## config.mk

```make
export PLATFORM = ihp-sg13g2
export DESIGN_NAME = mem_access_unit
export DESIGN_NICKNAME = d
export VERILOG_FILES = /design/src/rtl/mem_access_unit.sv
export SDC_FILE = /design/constraint.sdc
export NUM_CORES = 1
export LEC_CHECK = 0
export ABC_AREA = 0
export BUFFER_PORTS_ARGS = -buffer_cell sg13g2_buf_2
export CAP_MARGIN = 25
export CORE_MARGIN = 22
export CORE_UTILIZATION = 55
export CTS_CLUSTER_SIZE = 8
export DETAILED_ROUTE_END_ITERATION = 10
export GPL_ROUTABILITY_DRIVEN = 0
export GPL_TIMING_DRIVEN = 0
export PLACE_DENSITY = 0.95
export SYNTH_ARGS = -nofsm -noshare
export SYNTH_HDL_FRONTEND = slang
export SYNTH_SLANG_ARGS = --single-unit
```

## constraint.sdc

```tcl
create_clock -name clk -period 2.1 [get_ports clk]
set_input_delay 0.105 -clock clk [delete_from_list [all_inputs] [get_ports clk]]
set_output_delay 0.105 -clock clk [all_outputs]
set_load 0.005 [all_outputs]
```

## src/rtl/mem_access_unit.sv

```systemverilog
// mem_access_unit: initiator side of the CPU data-memory interface.
// Accepts one load/store at a time and sequences the RAM port. A byte store is
// a read-modify-write of the word at the byte's address. Out-of-range addresses
// are rejected before any memory cycle is started.
module mem_access_unit #(
    parameter int unsigned MEM_BYTES = 800
) (
    input  logic        clk,
    input  logic        reset,
    input  logic        req_valid,
    output logic        req_ready,
    input  logic        req_write,
    input  logic        req_byte,
    input  logic [31:0] req_addr,
    input  logic [31:0] req_wdata,
    output logic        resp_valid,
    output logic [31:0] resp_rdata,
    output logic        resp_fault,
    output logic [31:0] mem_address,
    output logic        mem_write_en,
    output logic [31:0] mem_write_data,
    input  logic [31:0] mem_read_data
);

    // Highest start address whose full 4-byte window still lies inside the RAM.
    localparam logic [31:0] LAST_LEGAL = 32'(MEM_BYTES - 4);

    typedef enum logic [2:0] {
        IDLE,
        RD,
        RMW_RD,
        WR,
        RESP
    } state_t;

    state_t      state;
    state_t      state_next;

    logic        lat_byte;
    logic        lat_byte_next;
    logic [7:0]  lat_wbyte;
    logic [7:0]  lat_wbyte_next;
    logic [31:0] mem_address_next;
    logic [31:0] mem_write_data_next;
    logic [31:0] resp_rdata_next;
    logic        resp_fault_next;

    // State and datapath registers; reset abandons any in-flight access.
    always_ff @(posedge clk) begin
        if (reset) begin
            state          <= IDLE;
            lat_byte       <= 1'b0;
            lat_wbyte      <= 8'h00;
            mem_address    <= 32'h0;
            mem_write_data <= 32'h0;
            resp_rdata     <= 32'h0;
            resp_fault     <= 1'b0;
        end else begin
            state          <= state_next;
            lat_byte       <= lat_byte_next;
            lat_wbyte      <= lat_wbyte_next;
            mem_address    <= mem_address_next;
            mem_write_data <= mem_write_data_next;
            resp_rdata     <= resp_rdata_next;
            resp_fault     <= resp_fault_next;
        end
    end

    // Next-state and next-datapath logic; everything holds unless a state updates it.
    always_comb begin
        state_next          = state;
        lat_byte_next       = lat_byte;
        lat_wbyte_next      = lat_wbyte;
        mem_address_next    = mem_address;
        mem_write_data_next = mem_write_data;
        resp_rdata_next     = resp_rdata;
        resp_fault_next     = resp_fault;

        case (state)
            IDLE: begin
                if (req_valid) begin
                    mem_address_next = req_addr;
                    lat_byte_next    = req_byte;
                    lat_wbyte_next   = req_wdata[7:0];
                    if (req_addr > LAST_LEGAL) begin
                        resp_fault_next = 1'b1;
                        resp_rdata_next = 32'h0;
                        state_next      = RESP;
                    end else if (!req_write) begin
                        state_next = RD;
                    end else if (!req_byte) begin
                        mem_write_data_next = req_wdata;
                        state_next          = WR;
                    end else begin
                        state_next = RMW_RD;
                    end
                end
            end

            RD: begin
                resp_rdata_next = lat_byte ? {24'h0, mem_read_data[7:0]} : mem_read_data;
                resp_fault_next = 1'b0;
                state_next      = RESP;
            end

            RMW_RD: begin
                mem_write_data_next = {mem_read_data[31:8], lat_wbyte};
                state_next          = WR;
            end

            WR: begin
                resp_rdata_next = 32'h0;
                resp_fault_next = 1'b0;
                state_next      = RESP;
            end

            RESP: begin
                state_next = IDLE;
            end

            default: begin
                state_next = IDLE;
            end
        endcase
    end

    // Handshake and write strobe; the strobe is masked by reset so an aborted
    // store never reaches the RAM.
    always_comb begin
        req_ready    = (state == IDLE);
        resp_valid   = (state == RESP);
        mem_write_en = (state == WR) && !reset;
    end

endmodule

```

# Word-level counts from Yosys, hierarchy flattened
# Index checks and enable logic that the tools add are counted.
dict set report op_classes {
  n_lt_le_gt_ge 1
  n_eq_ne 9
  n_mux 17
  n_reduce_logical 11
}
# op count
set op_table {}
lappend op_table {{32-bit 2-to-1 mux} 7}
lappend op_table {{32-bit one-hot mux with 3 select lines} 1}
lappend op_table {{32-bit one-hot mux with 2 select lines} 1}
lappend op_table {{32-bit by 10-bit > comparator with 1-bit output, second input constant} 1}
lappend op_table {{3-bit one-hot mux with 3 select lines} 1}
lappend op_table {{3-bit by 2-bit equality test with 1-bit output, second input constant} 2}
lappend op_table {{3-bit 2-to-1 mux} 2}
lappend op_table {{2-bit != test, second input constant} 3}
lappend op_table {{3-bit AND reduction} 2}
lappend op_table {{5-bit AND reduction} 1}
lappend op_table {{2-bit by 1-bit != test with 1-bit output, second input constant} 2}
lappend op_table {{2-bit nonzero test} 2}
lappend op_table {{3-bit by 1-bit equality test with 1-bit output, second input constant} 1}
lappend op_table {{3-bit equality test, second input constant} 1}
lappend op_table {{3-bit zero test} 1}
lappend op_table {{1-bit 2-to-1 mux} 3}
lappend op_table {{3-bit nonzero test} 1}
lappend op_table {{2-bit 2-to-1 mux} 1}
lappend op_table {{1-bit one-hot mux with 2 select lines} 1}
lappend op_table {{2-bit AND reduction} 1}
lappend op_table {{2-bit OR reduction} 1}
lappend op_table {{1-bit logical AND} 1}
lappend op_table {{1-bit zero test} 1}
dict set report totals {
  regBits 109
  inputBits 101
  out_inout_bits 100
  wordCells 45
}

# Depth between registers and ports, before layout
# Gate-level depths: netlist (run 1).
dict set report logic_depth {
  ltp_word 5
  depth_mapped 9
  depth_no_buf 5
}

# Least setup slack after synthesis (run 1)
# No wires, ideal clock.
dict set report synth_path {
  kind {register to register}
  from {register state[0]}
  to {register mem_write_data[0]}
  setup_time_ns 0.118
  arrival_time_ns 1.112
  t_required_ns 1.982
  path_slack_ns 0.870
  stages_incl_launch_ff 10
  n_path_buf 4
  period_less_slack_ns 1.230
  cell_sequence {dfrbpq_1 > buf_4 > nor3_2 > buf_4 > nand2_1 > buf_8 > nor3_1 > a21oi_2 > buf_8 > mux2_1}
}
dict set report synth_between {
  elab_chain_len 3
  elab_cells_between_ends 9
  classes_between {5 x eq/ne; 1 x mux; 3 x reduce/logical}
}
# element line
set synth_lines {}
lappend synth_lines {{from (decl)} 36} ;# state_t state;
lappend synth_lines {{from (signal assigned)} 59} ;# state <= state_next;
lappend synth_lines {{3-bit zero test (*)} --}
lappend synth_lines {{named net req_ready} 11} ;# output logic req_ready,
lappend synth_lines {{2-bit != test (no source line) (tied with other cells)} --}
lappend synth_lines {{5-bit AND reduction (no source line)} --}
lappend synth_lines {{to (signal assigned)} 63} ;# mem_write_data <= mem_write_data_next;
lappend synth_lines {{to (decl)} 21} ;# output logic [31:0] mem_write_data,
# The timed path passes the listed nets; every way through them passes the cells marked *.
# A chain may end at the register's enable or synchronous reset.

# Worst setup path in the final report (run 1)
dict set report layout_path {
  from {input req_addr[18]}
  to {register mem_write_data[17]}
}
dict set report layout_between {
  elab_chain_len 3
}
# element line
set layout_lines {}
lappend layout_lines {{from (decl)} 14} ;# input logic [31:0] req_addr,
lappend layout_lines {{32-bit by 10-bit > comparator with 1-bit output} 85} ;# if (req_addr > LAST_LEGAL) begin
lappend layout_lines {{2-bit != test (no source line)} --}
lappend layout_lines {{5-bit AND reduction (no source line)} --}
# No other way between the ends.

==> run_results.csv, run 1 <==
group,metric,value,unit
hold_path,worstHoldPathType,"in -> reg",
synthesis,yosys_warning_total,1,
setup_path,count_of_cells_along_the_worst_register_to_register_path,11,
setup_path,worstPathMaxFanout,8,
global_route,grt_remaining_overflow,0,
placed_design,port_buffers,199,
cts,clk_pin_slew_worst_paths,40,ps
routing,drc_violation_count_after_routing,0,
synthesis,post_synth_inst_count,577,
routing,drt-total-wl,31700,um
floorplanning,tap_cells,0,
cts,cts_htree_levels,4,
finish,fin_nets,1118,
setup_path,timing.critical_path.arrival,2040,ps
floorplanning,die-area,31100,um2
cts,cts_root_buffer,"sg13g2_buf_4",
finish,num_antenna_cells,0,
flow_run,cap_violations,0,
global_route,grt_pass1_vias,5810,
floorplanning,core_rows,34,
cts,tritoncts_num_sinks,109,
global_route,antenna_found_initial,0,
synthesis,most_instantiated_flip_flop_cell_in_the_synthesis_netlist,"sg13g2_dfrbpq_1",
synthesis,netlist.top_cell.by_area,"sg13g2_dfrbpq_1",
floorplanning,floorplan.die.height,176,um
hold_path,min_from,"req_wdata[11]",
power,vdd.ir_drop.worst,7.02,mV
floorplanning,initial_utilization,56.8,%
cts,hold_buffers,75,
finish,layout.core_utilization,83.3,%
sta,layout_worst_path_cycle_share,86.8,%
floorplanning,die_width,176,um
sta,final_critical_path_setup_slack,278,ps
outcome,status,"finished, violations left",
synthesis,synthMostInstantiatedCell,"sg13g2_nand2_1",
cts,clk-insertion-delay-late,340,ps
placed_design,place_inst,923,
synthesis,ys_top_cells_by_count,"sg13g2_nand2_1 (182), sg13g2_dfrbpq_1 (109), sg13g2_a21oi_1 (73)",
sta,tightestPinTransition,323,ps
sta,rsz0062_at_grt,"no",
setup_path,rr_startpoint,"state[0]$_SDFFE_PP0P_",
sta,period_minus_slack,1820,ps
floorplanning,ioPinCount,201,
sta,hold_ws,55.7,ps
sta,setup_tns,0,ps
finish,final_cell_count_no_fill,1018,
power,power.density_cell_area,309,nW/um2
placed_design,post-dp-hpwl,20900,um
setup_path,crit_start,"req_addr[18]",
synthesis,register_bit_count_reported_by_yosys,109,
routing,routedWlPerCell,31.2,um
placed_design,post-place-ws,360,ps
sta,pins_over_their_fanout_limit,1,
global_route,grt_pass1_wl,46000,um
setup_path,worstPathRequired,2320,ps
synthesis,portion_of_synthesized_cell_area_occupied_by_the_leading_cell_type,55.4,%
outcome,failed_checks,"fanout limit",
setup_path,worst_setup_path_end_kind,"flop",
setup_path,path_common_cell,"sg13g2_nor4_2",
routing,detail_route.iter0.violations,547,
placed_design,placed_area,12500,um2
setup_path,startpoint_type,"input port",
finish,design_area,14100,um2
global_route,pin_count_of_the_biggest_net_entering_global_routing,17,
synthesis,synthTopCellsByArea,"sg13g2_dfrbpq_1 (55%), sg13g2_nand2_1 (14%), sg13g2_a21oi_1 (6.9%)",
power,power.static_leakage,301,nW
setup_path,cp_slowest_cell,"sg13g2_dlygate4sd3_1",
global_route,grtUsageTotal,13.6,%
cts,cts_resized,0,
sta,hold_viol,0,
sta,fin_skew,5.04,ps
cts,post_cts.repair.setup_buffers,0,
cts,cts-buffers-inserted,17,
setup_path,max_stage_delay,390,ps
synthesis,synth_cell_type_count,26,
finish,drive_gt1_share,23.4,%
finish,flow.area_growth_from_synthesis,46.8,%
routing,vias,5943,
routing,post_drt_via_cell_ratio,5.84,
hold_path,worstHoldPathCells,4,
setup_path,criticalPathCategory,"in -> reg",
sta,setup-violations-final,0,
floorplanning,core_region_area,17000,um2
sta,maxSlewHeadroom,87.1,%
sta,finalMaxSlewViolations,0,
sta,max_freq,0.549,GHz
power,report.power.total,4.37,mW
routing,antenna_violating_nets_post_route,0,
routing,detail_route.first_pass.iterations,4,
cts,tritoncts_clock_tree,"built",
synthesis,ys_seq_area_share,55.4,%
setup_path,timing.critical_path.cells,"dlygate4sd3_1 -> buf_2 -> nor4_2 -> nand4_1 -> nor4_2 -> a21oi_2 -> buf_8 -> buf_1 -> mux2_1",
synthesis,netlist_area,9630,um2
cts,clockBufferDepth,2,
synthesis,synthesis.area_per_instance,16.7,um2
finish,n_fill_cell,580,
## critical path, delay by kind of cell
family          cells  cell delay, ps
compound gates      1             270
buf+inv             4             820
mux                 1             190
simple gates        3             650
## layout by cell type (no fill, tap or decap), types with 5 or more instances in the layout
cell	n
sg13g2_inv_1	8
sg13g2_nand2_1	182
sg13g2_mux2_1	30
sg13g2_dfrbpq_1	109
sg13g2_a21oi_1	73
sg13g2_tiehi	109
sg13g2_buf_1	72
sg13g2_nor3_1	6
sg13g2_o21ai_1	33
sg13g2_nor2b_1	33
sg13g2_buf_8	20
sg13g2_dlygate4sd3_1	75
sg13g2_nand2b_1	33
sg13g2_nor2_1	5
sg13g2_buf_2	205
## path summary, 6_finish.rpt
check	slack, ps	to
max	280	mem_write_data[17]$_SDFFE_PP0P_
min	60	mem_write_data[11]$_SDFFE_PP0P_
max reg2reg	310	mem_write_data[17]$_SDFFE_PP0P_
min reg2reg	300	lat_wbyte[0]$_SDFFE_PP0P_
## cell families (layout without fill, tap and decap cells)
family,count (synthesis),after routing,synth area share [%]
and+or+nand+nor,273,273,23.0
AOI/OAI and AO/OA,112,112,10.9
DFF,109,109,55.4
buffers and inverters,50,383,4.61
muxes,32,32,6.06
other,1,109,0.0753
## metal layers
| layer | wire length (um) | global-route usage, % | vias up |
|---|---|---|---|
| Metal5 | 59 | 0 | - |
| Metal4 | 3190 | 2.19 | 6 |
| Metal3 | 12600 | 18.8 | 428 |
| Metal2 | 15900 | 35.8 | 2758 |
| Metal1 | - | - | 2751 |
## cell type report
class                   instances  area [um2]  share of cell area, %
plain buffers                  45         417                   2.95
clock buffers                  17         392                   2.77
clock inverters                 3        16.3                  0.115
inverters                       5        27.2                  0.192
multi-input cells             417        3840                   27.2
flip-flops and latches        109        5340                   37.8
tie cells                     109         791                   5.59
repair buffers                313        3310                   23.4
## state kept, by name, summed over array words and instances, names as in the netlist
register        cells
lat_byte            1
lat_wbyte           8
mem_address        32
mem_write_data     32
resp_fault          1
resp_rdata         32
state               3
## where the power goes
part           switching, mW  total (mW)  internal, mW
Clock                  0.517        1.10         0.580
Combinational          0.202       0.400         0.198
Sequential            0.0170        2.88          2.86
(Power assumes the default switching activity.)
==> run 2, diff against run 1 <==
Settings changed: ABC_CLOCK_PERIOD_IN_PS from default to 1840, CORE_UTILIZATION 55 to 51, CTS_CLUSTER_DIAMETER from default to 40, PLACE_DENSITY 0.95 to 0.91.
Clock period 2.1 ns to 1.84 ns, I/O delays scaled along.
==> run_results.csv, run 2 (synthesis results as in run 1) <==
group,metric,value,unit
sta,max_freq,0.566,GHz
setup_path,rr_startpoint,"state[0]$_SDFFE_PP0P_",
floorplanning,tap_cells,0,
global_route,globalRoutemetal3Util,16.3,%
cts,tritoncts_num_sinks,109,
finish,fin_nets,1122,
sta,finalMaxSlewViolations,0,
cts,clk-insertion-delay-late,340,ps
sta,hold_viol,0,
routing,drc_violation_count_after_routing,0,
outcome,status,"finished, violations left",
routing,post_drt_via_cell_ratio,5.38,
outcome,failed_checks,"fanout limit",
routing,drt-total-wl,28400,um
hold_path,min_from,"req_wdata[21]",
finish,commonest_cells_after_routing_fill_and_taps_aside,"sg13g2_buf_2 (206), sg13g2_nand2_1 (182), sg13g2_dfrbpq_1 (109), sg13g2_tiehi (109), sg13g2_dlygate4sd3_1 (76)",
global_route,use_metal4,0.847,%
routing,antenna_violating_nets_post_route,0,
sta,pins_over_their_fanout_limit,1,
setup_path,timing.critical_path.arrival,1980,ps
routing,routedWlPerCell,27.8,um
finish,final_cell_count_no_fill,1022,
placed_design,post-dp-hpwl,20500,um
finish,layout.area.seq,5340,um2
setup_path,criticalPathCategory,"in -> reg",
routing,detail_route.iter0.violations,321,
finish,layout.cells.most_common,"sg13g2_buf_2",
sta,maxSlewHeadroom,85.9,%
setup_path,worst_r2r_endpoint,"mem_write_data[13]$_SDFFE_PP0P_",
routing,detail_route.first_pass.iterations,4,
sta,setup-violations-final,0,
sta,layout_worst_path_cycle_share,95.9,%
setup_path,startpoint_type,"input port",
finish,flow.area_growth_from_synthesis,47.3,%
cts,cts_root_buffer,"sg13g2_buf_4",
hold_path,worstHoldPathCells,4,
global_route,antenna_found_initial,0,
global_route,grtUsageTotal,11.5,%
sta,tightestPinTransition,355,ps
cts,tritoncts_clock_tree,"built",
floorplanning,floorplan.die.height,181,um
global_route,pin_count_of_the_biggest_net_entering_global_routing,17,
hold_path,worstHoldPathType,"in -> reg",
routing,vias,5496,
setup_path,timing.critical_path.cells,"dlygate4sd3_1 -> buf_2 -> nor4_2 -> nand4_1 -> nor4_2 -> a21oi_2 -> buf_1 -> buf_8 -> buf_1 -> mux2_1",
cts,clockBufferDepth,2,
finish,multi_input_gate_area,3840,um2
global_route,gr-usage-metal2,30.9,%
cts,cts-buffers-inserted,17,
setup_path,timing.reg2reg.setup_slack,110,ps
setup_path,max_stage_delay,380,ps
setup_path,count_of_cells_along_the_worst_register_to_register_path,12,
finish,reg.largest.list,"mem_address (32), mem_write_data (32), resp_rdata (32)",
global_route,top_usage_layer,"Metal2",
global_route,grt_remaining_overflow,0,
setup_path,worstPathMaxFanout,8,
floorplanning,die-area,32900,um2
cts,clk_pin_slew_worst_paths,40,ps
sta,final_critical_path_setup_slack,74.6,ps
power,vdd.ir_drop.worst,10.3,mV
global_route,grt_pass1_wl,42400,um
setup_path,worstPathRequired,2060,ps
cts,cts_htree_levels,4,
finish,layout.core_utilization,75.9,%
floorplanning,initial_utilization,51.6,%
floorplanning,core_rows,36,
sta,hold_ws,41.0,ps
finish,drive_gt1_share,23.5,%
sta,fin_skew,6.03,ps
placed_design,port_buffers,199,
placed_design,post-place-ws,44.2,ps
floorplanning,die_width,181,um
finish,n_fill_cell,754,
placed_design,place_inst,923,
setup_path,cp_slowest_cell,"sg13g2_dlygate4sd3_1",
setup_path,worst_setup_path_end_kind,"flop",
flow_run,cap_violations,0,
floorplanning,core_region_area,18700,um2
global_route,grt_pass1_vias,5598,
floorplanning,ioPinCount,201,
sta,period_minus_slack,1770,ps
finish,num_antenna_cells,0,
power,power.static_leakage,397,nW
power,power.density_cell_area,349,nW/um2
hold_path,hold_end,"mem_write_data[21]$_SDFFE_PP0P_",
-- run 2: cell types whose count changed in the layout (fill, tap and decap cells not counted) --
cell                  delta
sg13g2_buf_1             +1
sg13g2_dlygate4sd3_1     +1
sg13g2_buf_2             +1
sg13g2_buf_4             +1
-- run 2: how the worst max path moves through the flow --
stage	from	endpoint	cells after the start	slack (ps)
2_1_floorplan	state[0]$_SDFFE_PP0P_	mem_write_data[0]$_SDFFE_PP0P_	9	610
3_3_place_gp	req_addr[18]	mem_write_data[13]$_SDFFE_PP0P_	7	330
3_5_place_dp	state[0]$_SDFFE_PP0P_	mem_write_data[13]$_SDFFE_PP0P_	11	40
4_1_cts	state[0]$_SDFFE_PP0P_	mem_write_data[13]$_SDFFE_PP0P_	11	30
5_1_grt	state[0]$_SDFFE_PP0P_	mem_write_data[7]$_SDFFE_PP0P_	12	-20
6_report	req_addr[18]	mem_write_data[13]$_SDFFE_PP0P_	10	70
-- run 2: through the flow --
step	power (mW)	TNS, ps	instance area [um2]
2_1_floorplan	3.46	0	10400
3_3_place_gp	3.61	0	12200
3_5_place_dp	3.64	0	12500
4_1_cts	4.95	0	14200
5_1_grt	5.09	-83.3	14200
6_report	4.95	0	14200
-- run 2: final cells by class --
class                      instances  share of cell area [%]
timing repair buffer             317                    23.7
inverter                           5                   0.192
sequential                       109                    37.6
clock buffer                      17                    2.76
clock inverter                     3                   0.115
buffer                            45                    2.94
tie                              109                    5.58
multi-input combinational        417                    27.1
-- run 2: critical path: cells and delay by family --
kind | cells | cell delay, ps
and+or+nand+nor | 3 | 680
buffers and inverters | 5 | 870
AOI/OAI and AO/OA | 1 | 150
muxes | 1 | 190
-- run 2: where the power goes --
part	internal [mW]	switching, mW	total, mW
Sequential	3.26	0.0189	3.28
Clock	0.662	0.568	1.23
Combinational	0.226	0.213	0.438
-- run 2: repair_timing --
action	4_1_cts	5_1_grt
setup endpoints to repair	0	24
gates resized for setup	0	1
hold endpoints to repair	75	0
setup buffers	0	3
hold buffers	76	0
-- run 2: metal layers --
layer,up-vias,part of all wire (%),routed length [um]
Metal1,2765,-,-
Metal2,2499,54,15300
Metal3,232,41,11700
Metal4,0,5.2,1480
Metal5,-,0,0
